File: src/rtl/cdb_pkg.sv
// Shared CDB definitions used by the bus scheduler and the producer-side arbiters.
// Address 0 means "bus disconnected"; device index i drives address i+1.
package cdb_pkg;

    localparam int CDB_ADDR_W      = 4;
    localparam int CDB_MAX_DEVICES = 15;

    typedef logic [CDB_ADDR_W-1:0] cdb_addr_t;

    localparam cdb_addr_t CDB_NONE = 4'h0;

    function automatic cdb_addr_t cdb_index_to_addr(input cdb_addr_t idx);
        return idx + 1'b1;
    endfunction

endpackage

File: src/rtl/cdb_bus_scheduler_rr_pick_first.sv
// Wrap-around priority pick: first set bit of req at or after base.
// The request vector is rotated so the search becomes a plain lowest-set-bit find.
module rr_pick_first #(
    parameter int N     = 15,
    parameter int IDX_W = (N > 1) ? $clog2(N) : 1
) (
    input  logic [N-1:0]     req,
    input  logic [IDX_W-1:0] base,
    output logic [IDX_W-1:0] idx,
    output logic             valid
);

    localparam logic [IDX_W:0] N_W = (IDX_W+1)'(N);

    logic [N-1:0]            rot;
    logic [N-1:0]            lowest;
    logic [N:0][IDX_W-1:0]   enc;
    logic [IDX_W:0]          sum;

    assign rot    = N'({req, req} >> base);
    assign lowest = rot & (~rot + 1'b1);

    // One-hot to binary of the offset from base
    assign enc[0] = '0;
    generate
        for (genvar gi = 0; gi < N; gi++) begin : g_enc
            assign enc[gi+1] = enc[gi] | (lowest[gi] ? IDX_W'(gi) : '0);
        end
    endgenerate

    assign sum   = {1'b0, base} + {1'b0, enc[N]};
    assign idx   = (sum >= N_W) ? IDX_W'(sum - N_W) : sum[IDX_W-1:0];
    assign valid = |req;

endmodule

File: src/rtl/cdb_bus_scheduler.sv
// CDB grant scheduler: round-robin assignment of eligible producers to enabled
// buses, with registered select/grant outputs and one-cycle lockout after a grant.
module cdb_bus_scheduler
    import cdb_pkg::*;
#(
    parameter int CDB_COUNT = 2,
    parameter int DEV_COUNT = 15
) (
    input  logic                            clk,
    input  logic                            reset_n,
    input  logic [DEV_COUNT-1:0]            request,
    input  logic [CDB_COUNT-1:0]            bus_enable,
    input  logic                            flush,
    output logic [CDB_ADDR_W*CDB_COUNT-1:0] select,
    output logic [DEV_COUNT-1:0]            grant_vec
);

    localparam int IDX_W = (DEV_COUNT > 1) ? $clog2(DEV_COUNT) : 1;
    localparam logic [IDX_W-1:0] LAST_IDX = IDX_W'(DEV_COUNT - 1);

    generate
        if (DEV_COUNT < 1 || DEV_COUNT > CDB_MAX_DEVICES) begin : g_bad_dev_count
            $error("cdb_bus_scheduler: DEV_COUNT must be in 1..15");
        end
        if (CDB_COUNT < 1) begin : g_bad_cdb_count
            $error("cdb_bus_scheduler: CDB_COUNT must be at least 1");
        end
    endgenerate

    logic [IDX_W-1:0]                    rr_ptr_reg, rr_ptr_next;
    logic [DEV_COUNT-1:0]                grant_vec_reg, grant_vec_next;
    logic [CDB_ADDR_W*CDB_COUNT-1:0]     select_reg, select_next;
    logic [DEV_COUNT-1:0]                eligible;

    logic [CDB_COUNT-1:0][DEV_COUNT-1:0] pick_req;
    logic [CDB_COUNT-1:0][IDX_W-1:0]     pick_idx;
    logic [CDB_COUNT-1:0]                pick_valid;
    logic [CDB_COUNT-1:0]                bus_grant;
    logic [CDB_COUNT-1:0][DEV_COUNT-1:0] grant_onehot;
    logic [CDB_COUNT:0][DEV_COUNT-1:0]   gv_acc;
    logic [CDB_COUNT:0][IDX_W-1:0]       ptr_acc;

    // The registered grant vector doubles as the lockout mask
    assign eligible = request & ~grant_vec_reg;

    assign pick_req[0] = eligible;
    assign gv_acc[0]   = '0;
    assign ptr_acc[0]  = rr_ptr_reg;

    generate
        for (genvar gi = 0; gi < CDB_COUNT; gi++) begin : g_bus
            rr_pick_first #(
                .N     (DEV_COUNT),
                .IDX_W (IDX_W)
            ) u_pick (
                .req   (pick_req[gi]),
                .base  (rr_ptr_reg),
                .idx   (pick_idx[gi]),
                .valid (pick_valid[gi])
            );

            assign bus_grant[gi]    = bus_enable[gi] & pick_valid[gi] & ~flush;
            assign grant_onehot[gi] = DEV_COUNT'(bus_grant[gi]) << pick_idx[gi];

            assign select_next[gi*CDB_ADDR_W +: CDB_ADDR_W] = bus_grant[gi]
                ? cdb_index_to_addr(CDB_ADDR_W'(pick_idx[gi])) : CDB_NONE;

            // A disabled bus consumes no device, so the next bus sees the same candidates
            if (gi + 1 < CDB_COUNT) begin : g_chain
                assign pick_req[gi+1] = pick_req[gi] & ~grant_onehot[gi];
            end

            assign gv_acc[gi+1]  = gv_acc[gi] | grant_onehot[gi];
            assign ptr_acc[gi+1] = !bus_grant[gi] ? ptr_acc[gi]
                                 : (pick_idx[gi] == LAST_IDX) ? '0
                                 : pick_idx[gi] + 1'b1;
        end
    endgenerate

    assign grant_vec_next = gv_acc[CDB_COUNT];
    assign rr_ptr_next    = ptr_acc[CDB_COUNT];

    always_ff @(posedge clk) begin
        if (!reset_n) begin
            select_reg    <= '0;
            grant_vec_reg <= '0;
            rr_ptr_reg    <= '0;
        end else begin
            select_reg    <= select_next;
            grant_vec_reg <= grant_vec_next;
            rr_ptr_reg    <= rr_ptr_next;
        end
    end

    assign select    = select_reg;
    assign grant_vec = grant_vec_reg;

endmodule

File: config.mk
export PLATFORM = asap7
export DESIGN_NAME = cdb_bus_scheduler
export DESIGN_NICKNAME = d
export VERILOG_FILES = /design/src/rtl/cdb_pkg.sv /design/src/rtl/cdb_bus_scheduler_rr_pick_first.sv /design/src/rtl/cdb_bus_scheduler.sv
export SDC_FILE = /design/constraint.sdc
export NUM_CORES = 1
export LEC_CHECK = 0
export ABC_CLOCK_PERIOD_IN_PS = 2610
export BUFFER_PORTS_ARGS = -buffer_cell BUFx2_ASAP7_75t_R
export CAP_MARGIN = 40
export CORE_MARGIN = 2
export CORE_UTILIZATION = 40
export CORNER = WC
export DETAILED_ROUTE_END_ITERATION = 6
export GPL_TIMING_DRIVEN = 0
export SLEW_MARGIN = 20
export SYNTH_ARGS = -nofsm -noshare
export SYNTH_HDL_FRONTEND = slang
export SYNTH_SLANG_ARGS = --single-unit
export TNS_END_PERCENT = 1
File: constraint.sdc
# times in ps, capacitances in fF
create_clock -name clk -period 2610 [get_ports clk]
set_input_delay 522 -clock clk [delete_from_list [all_inputs] [get_ports clk]]
set_output_delay 522 -clock clk [all_outputs]
set_load 5 [all_outputs]
File: asap7_excerpts/config.mk
# Excerpt of asap7/config.mk
# A value set with ?= is a default, which the design's own settings replace.
export DONT_USE_CELLS          = *x1p*_ASAP7* *xp*_ASAP7*
export DONT_USE_CELLS          += SDF* ICG*
export IO_PLACER_H             ?= M4
export IO_PLACER_V             ?= M5
export PLACE_DENSITY ?= 0.60
export MIN_ROUTING_LAYER       ?= M2
export MIN_CLK_ROUTING_LAYER   ?= M4
export MAX_ROUTING_LAYER       ?= M7
File: asap7_excerpts/tech.lef
# Excerpt of asap7/lef/asap7_tech_1x_201209.lef
LAYER M2
  TYPE ROUTING ;
  DIRECTION HORIZONTAL ;
  WIDTH 0.018 ;
  PITCH 0.045 0.036 ;
END M2
LAYER M3
  TYPE ROUTING ;
  DIRECTION VERTICAL ;
  PITCH 0.036 ;
  WIDTH 0.018 ;
END M3
LAYER M4
  TYPE ROUTING ;
  DIRECTION HORIZONTAL ;
  PITCH 0.048 ;
  WIDTH 0.024 ;
END M4
LAYER M5
  TYPE ROUTING ;
  DIRECTION VERTICAL ;
  PITCH 0.048 ;
  WIDTH 0.024 ;
END M5
LAYER M6
  TYPE ROUTING ;
  DIRECTION HORIZONTAL ;
  PITCH 0.064 ;
  WIDTH 0.032 ;
END M6
LAYER M7
  TYPE ROUTING ;
  DIRECTION VERTICAL ;
  PITCH 0.064 ;
  WIDTH 0.032 ;
  TYPE ROUTING ;
  DIRECTION VERTICAL ;
END M7
# Excerpt of asap7/lef/asap7sc7p5t_28_R_1x_220121a.lef
SITE asap7sc7p5t
  CLASS CORE ;
  SIZE 0.054 BY 0.270 ;
END asap7sc7p5t
File: asap7_excerpts/setRC.tcl
# Excerpt of asap7/setRC.tcl
# Resistance in kohm and capacitance in fF, per um of wire. Final timing uses extracted values instead.
set_layer_rc -layer M2 -resistance 4.62311E-02 -capacitance 1.84542E-01
set_layer_rc -layer M3 -resistance 3.63251E-02 -capacitance 1.53955E-01
set_layer_rc -layer M4 -resistance 2.03083E-02 -capacitance 1.89434E-01
set_layer_rc -layer M5 -resistance 1.93005E-02 -capacitance 1.71593E-01
set_layer_rc -layer M6 -resistance 1.18619E-02 -capacitance 1.76146E-01
set_layer_rc -layer M7 -resistance 1.25311E-02 -capacitance 1.47030E-01
set_wire_rc -signal -resistance 3.23151E-02 -capacitance 1.73323E-01
set_wire_rc -clock -resistance 5.13971E-02 -capacitance 1.44549E-01
File: asap7_excerpts/cells.lib
/* Parts of the Liberty data used for synthesis and timing (excerpt, values as in the source). It
   holds, for a selection of cell families, the type with the most instances after synthesis (run
   1). It also covers part of the worst setup path after layout (run 1). Some of that path's arcs
   have their delay table, with only the index points near the path's slews and loads. Where several
   tables fit an arc's edges, the slowest sets its delay; tables that set no delay on this path are
   left out. All files have the units and conditions of the first. Everything else is left out. */
/* asap7/lib/NLDM/asap7sc7p5t_AO_RVT_SS_nldm_211120.lib.gz */
library (asap7sc7p5t_AO_RVT_SS_nldm_211120) {
  delay_model : table_lookup;
  capacitive_load_unit (1,ff);
  leakage_power_unit : "1pW";
  time_unit : "1ps";
  voltage_unit : "1V";
  nom_temperature : 100;
  nom_voltage : 0.63;
  operating_conditions (PVT_0P63V_100C) {
    process : 1;
    temperature : 100;
    voltage : 0.63;
  }
  lu_table_template (delay_template_7x7_x1) {
    variable_1 : input_net_transition;
    variable_2 : total_output_net_capacitance;
  }
  cell (AO21x1_ASAP7_75t_R) {
    area : 0.08748;
    leakage_power () {
      value : 1595.57;
    }
    pin (Y) {
      direction : output;
      function : "(A1 * A2) + (B)";
      max_capacitance : 46.08;
    }
    pin (A1) {
      direction : input;
      capacitance : 0.514506;
    }
    pin (A2) {
      direction : input;
      capacitance : 0.528252;
    }
    pin (B) {
      direction : input;
      capacitance : 0.529141;
    }
  }
  cell (AO221x1_ASAP7_75t_R) {
    area : 0.1458;
    pin (Y) {
      direction : output;
      function : "(A1 * A2) + (B1 * B2) + (C)";
      max_capacitance : 46.08;
      timing () {
        related_pin : "C";
        timing_sense : positive_unate;
        timing_type : combinational;
        when : "(A1 * !A2 * B1 * !B2)";
        cell_fall (delay_template_7x7_x1) {
          index_1 ("5, 10, 20, 40");
          index_2 ("0.72, 1.44");
          values ( \
            "44.5211, 50.0708", \
            "45.744, 51.2952", \
            "47.9478, 53.4969", \
            "52.3965, 57.9364" \
          );
        }
      }
    }
    pin (A1) {
      direction : input;
      capacitance : 0.437155;
    }
    pin (A2) {
      direction : input;
      capacitance : 0.404668;
    }
    pin (B1) {
      direction : input;
      capacitance : 0.483656;
    }
    pin (B2) {
      direction : input;
      capacitance : 0.451061;
    }
    pin (C) {
      direction : input;
      capacitance : 0.447895;
    }
  }
}
/* asap7/lib/NLDM/asap7sc7p5t_INVBUF_RVT_SS_nldm_220122.lib.gz */
library (asap7sc7p5t_INVBUF_RVT_SS_nldm_211120) {
  lu_table_template (delay_template_7x7_x1) {
    variable_1 : input_net_transition;
    variable_2 : total_output_net_capacitance;
  }
  cell (BUFx2_ASAP7_75t_R) {
    area : 0.0729;
    pin (Y) {
      direction : output;
      function : "A";
      max_capacitance : 92.16;
      timing () {
        related_pin : "A";
        timing_sense : positive_unate;
        timing_type : combinational;
        cell_fall (delay_template_7x7_x1) {
          index_1 ("5, 10, 20, 40");
          index_2 ("1.44, 2.88, 5.76, 11.52");
          values ( \
            "27.6902, 32.3373, 40.2369, 54.6986", \
            "29.3422, 33.9744, 41.8852, 56.3616", \
            "32.9584, 37.607, 45.5072, 60.0092", \
            "39.9892, 44.6455, 52.5143, 66.8659" \
          );
        }
      }
    }
    pin (A) {
      direction : input;
      capacitance : 0.5065;
    }
  }
  cell (INVx1_ASAP7_75t_R) {
    area : 0.04374;
    leakage_power () {
      value : 707.158;
    }
    pin (Y) {
      direction : output;
      function : "!A";
      max_capacitance : 46.08;
    }
    pin (A) {
      direction : input;
      capacitance : 0.578766;
    }
  }
}
/* asap7/lib/NLDM/asap7sc7p5t_OA_RVT_SS_nldm_211120.lib.gz */
library (asap7sc7p5t_OA_RVT_SS_nldm_211120) {
  lu_table_template (delay_template_7x7_x1) {
    variable_1 : input_net_transition;
    variable_2 : total_output_net_capacitance;
  }
  cell (OA211x2_ASAP7_75t_R) {
    area : 0.11664;
    pin (Y) {
      direction : output;
      function : "(A1 * B * C) + (A2 * B * C)";
      max_capacitance : 92.16;
      timing () {
        related_pin : "C";
        timing_sense : positive_unate;
        timing_type : combinational;
        when : "(A1 * !A2 * B)";
        cell_fall (delay_template_7x7_x1) {
          index_1 ("5, 10, 20, 40");
          index_2 ("2.88, 5.76, 11.52");
          values ( \
            "61.6005, 71.7282, 88.3838", \
            "63.1459, 73.2925, 89.9422", \
            "66.529, 76.6954, 93.3164", \
            "73.6624, 83.8016, 100.453" \
          );
        }
      }
    }
    pin (A1) {
      direction : input;
      capacitance : 0.452518;
    }
    pin (A2) {
      direction : input;
      capacitance : 0.481403;
    }
    pin (B) {
      direction : input;
      capacitance : 0.364942;
    }
    pin (C) {
      direction : input;
      capacitance : 0.375156;
    }
  }
  cell (OA21x2_ASAP7_75t_R) {
    area : 0.10206;
    leakage_power () {
      value : 2495.68;
    }
    pin (Y) {
      direction : output;
      function : "(A1 * B) + (A2 * B)";
      max_capacitance : 92.16;
    }
    pin (A1) {
      direction : input;
      capacitance : 0.513005;
    }
    pin (A2) {
      direction : input;
      capacitance : 0.542924;
    }
    pin (B) {
      direction : input;
      capacitance : 0.531608;
    }
  }
}
/* asap7/lib/NLDM/asap7sc7p5t_SIMPLE_RVT_SS_nldm_211120.lib.gz */
library (asap7sc7p5t_SIMPLE_RVT_SS_nldm_211120) {
  lu_table_template (delay_template_7x7_x1) {
    variable_1 : input_net_transition;
    variable_2 : total_output_net_capacitance;
  }
  cell (AND2x2_ASAP7_75t_R) {
    area : 0.08748;
    leakage_power () {
      value : 2258.46;
    }
    pin (Y) {
      direction : output;
      function : "(A * B)";
      max_capacitance : 92.16;
      timing () {
        related_pin : "A";
        timing_sense : positive_unate;
        timing_type : combinational;
        cell_fall (delay_template_7x7_x1) {
          index_1 ("10, 20, 40, 80");
          index_2 ("2.88, 5.76");
          values ( \
            "36.1011, 44.1189", \
            "39.6551, 47.6741", \
            "47.0452, 55.0957", \
            "59.4088, 67.629" \
          );
        }
      }
    }
    pin (A) {
      direction : input;
      capacitance : 0.447496;
    }
    pin (B) {
      direction : input;
      capacitance : 0.490388;
    }
  }
  cell (FAx1_ASAP7_75t_R) {
    area : 0.20412;
    pin (CON) {
      direction : output;
      function : "(!A * !B) + (!A * !CI) + (!B * !CI)";
      max_capacitance : 46.08;
      timing () {
        related_pin : "CI";
        timing_sense : negative_unate;
        timing_type : combinational;
        when : "(!A * B)";
        cell_rise (delay_template_7x7_x1) {
          index_1 ("20, 40");
          index_2 ("0.72, 1.44, 2.88");
          values ( \
            "32.0129, 41.5366, 60.1928", \
            "38.159, 47.5405, 66.3862" \
          );
        }
      }
    }
    pin (SN) {
      direction : output;
      function : "(A * B * !CI) + (A * !B * CI) + (!A * B * CI) + (!A * !B * !CI)";
      max_capacitance : 46.08;
    }
    pin (A) {
      direction : input;
      capacitance : 1.68142;
    }
    pin (B) {
      direction : input;
      capacitance : 1.83977;
    }
    pin (CI) {
      direction : input;
      capacitance : 1.3961;
    }
  }
}
## The excerpt's cells in the synthesized netlist (run 1)

Cells by type:

| cell type | count | total area (um2) |
|---|---|---|
| AND2x2 | 66 | 5.774 |
| INVx1 | 55 | 2.406 |
| AO21x1 | 43 | 3.762 |
| OA21x2 | 34 | 3.470 |
| BUFx2 | 32 | 2.333 |
| AO221x1 | 29 | 4.228 |
| OA211x2 | 15 | 1.750 |
| FAx1 | 5 | 1.021 |
| other types (45) | 443 | 61.878 |
| all cells | 722 | 86.620 |

## Cell delays on the worst setup path of the routed design (run 1)

With extracted wires. A load is pins plus wire; the timer also models wire resistance, so a delay can differ from the table's value at that load.

| launch | value |
|---|---|
| path type | input port to flip-flop |
| arrival at the input port | 522.0 ps |

Arcs:

| cell type | arc | transitions | input wire delay (ps) | input slew (ps) | load (fF) | cell delay (ps) |
|---|---|---|---|---|---|---|
| BUFx2 | A->Y | fall->fall | 0.0 | 0.2 | 2.72 | 30.0 |
| AND2x2 | A->Y | fall->fall | 0.6 | 21.6 | 5.27 | 46.5 |
| AO31x2 | A3->Y | fall->fall | 0.6 | 36.3 | 0.59 | 35.0 |
| AO221x1 | C->Y | fall->fall | 0.0 | 10.3 | 0.71 | 45.7 |
| BUFx2 | A->Y | fall->fall | 0.1 | 20.4 | 7.89 | 49.9 |
| OR4x1 | D->Y | fall->fall | 2.0 | 49.7 | 2.99 | 81.2 |
| NAND3x2 | B->Y | fall->rise | 0.2 | 46.8 | 7.62 | 52.7 |
| AND3x4 | A->Y | rise->rise | 1.7 | 76.5 | 5.35 | 61.6 |
| OA21x2 | B->Y | rise->rise | 0.5 | 32.8 | 1.31 | 37.8 |
| BUFx6f | A->Y | rise->rise | 0.1 | 19.6 | 7.63 | 31.5 |
| OAI21x1 | A1->Y | rise->fall | 0.8 | 25.1 | 2.84 | 25.4 |
| MAJx2 | C->Y | fall->fall | 0.2 | 51.6 | 1.12 | 52.2 |
| [17 not listed] | -- | -- | -- | -- | -- | -- |
| FAx1 | B->CON | fall->rise | 0.1 | 40.9 | 0.63 | 40.3 |
| INVx1 | A->Y | rise->fall | 0.0 | 59.0 | 1.51 | 28.1 |
| FAx1 | CI->CON | fall->rise | 0.1 | 29.6 | 1.42 | 44.1 |
| FAx1 | CI->CON | rise->fall | 0.1 | 73.8 | 5.22 | 83.5 |
| FAx1 | CON->SN | fall->rise | 0.0 | 135.4 | 2.89 | 77.3 |
| INVx1 | A->Y | rise->fall | 0.2 | 160.8 | 3.49 | 65.3 |
| OR4x1 | D->Y | fall->fall | 0.2 | 74.6 | 0.67 | 67.2 |
| OA22x2 | B1->Y | fall->fall | 0.1 | 23.7 | 0.61 | 41.0 |
| OA211x2 | C->Y | fall->fall | 0.1 | 15.0 | 3.67 | 67.4 |
| AO221x1 | B1->Y | fall->fall | 0.8 | 36.5 | 0.50 | 47.5 |
| OA211x2 | B->Y | fall->fall | 0.0 | 17.3 | 1.42 | 56.6 |
| BUFx6f | A->Y | fall->fall | 0.1 | 23.9 | 0.57 | 27.4 |

| at the end point | value |
|---|---|
| arrival time | 2623.7 ps |
| data required time | 2690.3 ps |
| path slack | 66.6 ps |

==> results of run 1 <==
[power breakdown]
group,internal [W],total [W],switching (W)
registers,0.0000136,0.0000157,0.00000209
clock network,0.00000289,0.00000578,0.00000288
logic,0.0000814,0.000192,0.000110
total,0.0000979,0.000214,0.000115
[worst register-to-register path: cells and delay by family (launching register included)]
kind	cells	stage delay (ps)
AOI/OAI and AO/OA	16	826
adders and majority gates	6	499
buffers and inverters	6	279
DFF	1	119
and+or+nand+nor	9	504
[synthesized netlist by cell type (9+ instances only)]
cell	instances
AO32x1	12
AND2x2	66
DFFHQNx1	27
OA21x2	34
OR3x1	29
XNOR2x2	9
AO21x1	43
NOR3x1	11
AO22x1	18
AOI21x1	23
BUFx2	32
AND3x1	63
OA211x2	15
NOR2x1	15
OR4x1	22
AND4x1	21
OR2x2	10
INVx1	55
AOI22x1	11
NAND2x1	23
AO31x2	12
OA31x2	9
AOI221x1	15
AO221x1	29
AO211x2	22
[how the worst min path moves through the flow]
stage               cells after the start          start         to  slack [ps]
floorplan                               3  rr_ptr_reg[1]  select[1]         189
global placement                        3  rr_ptr_reg[1]  select[1]         208
detailed placement                      3  rr_ptr_reg[1]  select[1]         209
CTS                                     3  rr_ptr_reg[1]  select[1]         210
global route                            3  rr_ptr_reg[1]  select[1]         220
finish                                  3  rr_ptr_reg[1]  select[1]         209
[per-stage QoR]
stage / utilization, % / setup WS [ps] / total power (W)
6_report: 44.7 / 66.6 / 0.000214
5_1_grt: 44.7 / 22.4 / 0.000221
4_1_cts: 44.5 / 84.4 / 0.000209
3_5_place_dp: 44.3 / 1.23 / 0.000203
3_3_place_gp: 44.3 / 15.1 / 0.000202
2_1_floorplan: - / 222 / 0.000177
[logic make-up after synthesis]
group	synth area share (%)
buf+inv	7.78
xor+xnor	2.46
simple gates	31.9
compound gates	47.3
fa+ha+maj	1.48
flops	9.09
[per-layer routing]
layer | share of wire [%] | GRT usage (%) | up-vias
M3 | 48 | 18.1 | 761
M1 | - | - | 2929
M7 | 0 | 0 | -
M4 | 14 | 3.09 | 61
M5 | 1.8 | 0.831 | 0
M2 | 36 | 21.1 | 4464
M6 | 0 | 0 | 0
[final cells by class]
type,instances,area (um2),share of cell area (%)
tap,106,3.09,3.30
timing repair buffer,46,3.35,3.58
multi-input combinational,591,72.0,77.0
sequential,27,7.87,8.41
inverter,56,2.48,2.65
clock buffer,4,0.510,0.545
buffer,48,4.26,4.55
==> out/qor.yml, run 1 <==
finalSetupViolCount: 0
grt_use_total_pct: 8.94
fmax_ghz: 0.393
r2r_cells: 37
wl_m4_um: 383
critPathTopFamily: "compound AO/OA/AOI/OAI gates"
async_reset_ff_share_pct: 0
crit_type: "primary input to flop"
dr_wl_m3_um: 1300
grt_pass1_vias: 7161
diodes: 0
hold_buffers: 0
fin_skew_ps: 4.53
area_delta_synth_final_pct: 8.03
r2r-end: "rr_ptr_reg[0]"
relSlewSlack_pct: 27.2
synthDistinctLibCells: 53
final_cells: 878
die_height_um: 18.7
root_buffer: "BUFx4"
dpl_cell_area_um2: 92.8
route.antenna.remaining_nets: 0
port_buffers: 42
ir_worst_vdd_uv: 509
drive_above_1_share_pct: 40.2
drt-initial-drc-count: 267
grt_pass1_wl_um: 4050
io-pin-count: 43
fin_crit_sh_pct: 97.4
synthFlopType: "DFFHQNx1"
gp_congestion: 0.624
placeableCoreArea_um2: 209
path_clk_slew_ps: 42
cap_violations: 0
placed_cells: 870
cts_made_buffers: 3
routedWlPerCell_um: 3.10
drc: 0
die_area_um2: 350
run_status: "complete, no violations"
viasPerCell: 9.36
power_density_nw_per_um2: 2290
fin_area_um2: 93.6
wl_m2_um: 985
synth.area.top_cells: "DFFHQNx1, AND2x2, AND3x1"
firstDrtPassIters: 4
final_cell_mix: "BUFx2, AND2x2, AND3x1, INVx1, AO21x1"
power_leakage_nw: 1040
critPathMaxFanout: 10
critPathArrivalTime_ps: 2624
final_common_cell: "BUFx2"
whs_ps: 209
hold_viol_final: 0
fin_nets: 798
worstSetupEndpointType: "flop"
final-max-slew-violation-count: 0
die_w_um: 18.7
fillers: 1091
hold_path.class: "flop to flop"
crit_start: "request[4]"
cts_setup_buffers: 0
cts.path.max_buffers: 2
slowest_stage: "FAx1"
rrSetupSlack_ps: 386
synth-seq-area-share_pct: 9.09
wirelength_um: 2720
rows: 53
yosys.area.top_type: "DFFHQNx1"
syn_nets: 747
via_count: 8215
synth_seq_cells: 27
cts_tree: "built"
slowest_delay_ps: 161
rsz0062_at_grt: "no"
cts_resized: 0
htree_levels: 1
finalSetupTns_ps: 0
initial_core_util_pct: 41.4
critPathLaunchType: "primary input"
yosysWarningCount: 1
clock_latency_ps: 79
synth_top_cell_area_share_pct: 9.09
largest_reg_flops: 15
grt_max_degree: 16
crit_required_ps: 2690
endpoint: "rr_ptr_reg[0]"
synthesis.area_per_instance_um2: 0.120
syn_area_um2: 86.6
netlist_instances: 722
overflow: 0
r2r-start: "rr_ptr_reg[2]"
worst_slew_pin_slew_ps: 233
layout_min_cycle_time_ps: 2543
hpwlAfterDp_um: 2140
worst-path-buf-inv: 8
clkSinkCount: 27
cp_num_cells: 39
No activity file was read; power rests on OpenSTA's default activity.
==> run 2, diff against run 1 <==
==> constraint.sdc (replaced) <==
# times in ps, capacitances in fF
create_clock -name clk -period 2610 [get_ports clk]
set_input_delay 783 -clock clk [delete_from_list [all_inputs] [get_ports clk]]
set_output_delay 783 -clock clk [all_outputs]
set_load 5 [all_outputs]
==> run 2 against run 1 <==
  * Wire length rose by 1.7%
  * Worst setup slack got worse by 15 ps
  * Count of clock-buffer cells in the layout did not move
  * Clock power rose by 34%
  * Sequential power barely moved
  * Sequential cell count did not move
  * Fmax fell by 0.60%
  * Critical path depth fell by 1
  * First-iteration DRC count fell by 19%
  * Clock skew rose by 1.4 ps
==> out/qor.yml, run 2 (synthesized netlist as in run 1, its figures left out) <==
fin_crit_sh_pct: 98.0
power_density_nw_per_um2: 2320
ir_worst_vdd_uv: 527
root_buffer: "BUFx4"
die_area_um2: 350
fillers: 1097
crit_type: "primary input to flop"
drive_above_1_share_pct: 44.5
drt-initial-drc-count: 216
wl_m2_um: 984
whs_ps: 230
slowest_stage: "FAx1"
die_w_um: 18.7
final_common_cell: "BUFx2"
critPathArrivalTime_ps: 2642
largest_reg_flops: 15
htree_levels: 1
overflow: 0
wl_m4_um: 381
cts_made_buffers: 3
viasPerCell: 9.10
pwr-share-clk_pct: 3.4
drc: 0
critPathMaxFanout: 8
initial_core_util_pct: 41.4
run_status: "complete, no violations"
path_clk_slew_ps: 44
relSlewSlack_pct: 51.4
netSwitchingFraction_pct: 52.1
hold_path.class: "flop to flop"
cp_common_cell: "OA21x2"
finalSetupTns_ps: 0
fin_skew_ps: 5.98
grt_pass1_vias: 7287
io-pin-count: 43
final-max-slew-violation-count: 0
fmax_ghz: 0.391
power_switching_w: 0.000119
p_comb_share_pct: 89.7
rows: 53
grt_use_total_pct: 8.98
firstDrtPassIters: 4
hpwlAfterDp_um: 2160
route.antenna.remaining_nets: 0
fin_nets: 844
worst_slew_pin_slew_ps: 156
cts.path.max_buffers: 2
cts_tree: "built"
via_count: 8406
hold_buffers: 0
dr_wl_m3_um: 1350
crit_required_ps: 2693
die_height_um: 18.7
area_delta_synth_final_pct: 13.4
clkSinkCount: 27
p_int_w: 0.000108
gp_congestion: 0.622
final_cell_mix: "BUFx2, AND3x1, AND2x2, INVx1, AO21x1"
clock_latency_ps: 81
power_leakage_nw: 1130
layout_min_cycle_time_ps: 2559
dpl_cell_area_um2: 93.2
routedWlPerCell_um: 2.99
critPathLaunchType: "primary input"
grt_pass1_wl_um: 4070
fin_area_um2: 98.3
worstSetupEndpointType: "flop"
slowest_delay_ps: 96
hold_viol_final: 0
placeableCoreArea_um2: 209
wirelength_um: 2770
grt_max_degree: 17
finalSetupViolCount: 0
port_buffers: 42
pwr-share-seq_pct: 6.9
diodes: 0
cap_violations: 0
power_w: 0.000228
-- run 2: metal layers --
metal,share of wire [%],global-route usage (%),vias to the layer above
M2,36,20.7,4581
M4,14,3.13,64
M1,-,-,3019
M3,49,18.5,738
M5,1.6,0.947,2
M6,0,0,2
M7,0.072,0,-
-- run 2: power groups by stage --
stage | registers, W | clock network (W) | logic, W
floorplan | 0.0000156 | 0 | 0.000163
global placement | 0.0000162 | 0 | 0.000187
detailed placement | 0.0000162 | 0 | 0.000188
CTS | 0.0000157 | 0.00000773 | 0.000192
global route | 0.0000159 | 0.00000810 | 0.000211
finish | 0.0000158 | 0.00000773 | 0.000205
-- run 2: worst paths after layout --
| check | startpoint | end | slack, ps | cells past startpoint |
|---|---|---|---|---|
| worst max-delay path | request[6] | rr_ptr_reg[0] | 51 | 38 |
| worst min-delay path | rr_ptr_reg[1] | select[1] | 230 | 5 |
| worst max register to register | rr_ptr_reg[2] | rr_ptr_reg[0] | 618 | 38 |
| worst min register to register | rr_ptr_reg[1] | select[1] | 230 | 5 |
-- run 2: layout make-up --
cell class | instances | area (um2) | share of cell area (%)
clock buffers | 4 | 0.744 | 0.757
repair buffers | 92 | 6.94 | 7.06
flip-flops and latches | 27 | 7.87 | 8.01
well taps | 106 | 3.09 | 3.15
multi-input cells | 591 | 72.7 | 74.0
inverters | 56 | 2.51 | 2.55
plain buffers | 48 | 4.43 | 4.51
-- run 2: worst max-delay path, delay by kind of cell --
family,cells,cell delay [ps]
buffers and inverters,6,190
AND/OR/NAND/NOR,9,476
adder cells (fa/ha/maj),6,365
AO/OA/AOI/OAI,17,815
-- run 2: metrics by stage --
| step | setup WS (ps) | std cells | utilization, % |
|---|---|---|---|
| after floorplan | -6.97 | 722 | - |
| after global placement | -223 | 870 | 44.5 |
| after detailed placement | -233 | 870 | 44.5 |
| after CTS | 6.55 | 884 | 45.2 |
| after global routing | -0.0739 | 924 | 46.9 |
| final | 51.3 | 924 | 46.9 |
-- run 2: timing repair --
action,in CTS,in global routing
pin swaps,4,38
resized for setup,0,9
endpoints found under the setup margin,23,21
setup buffers,10,40
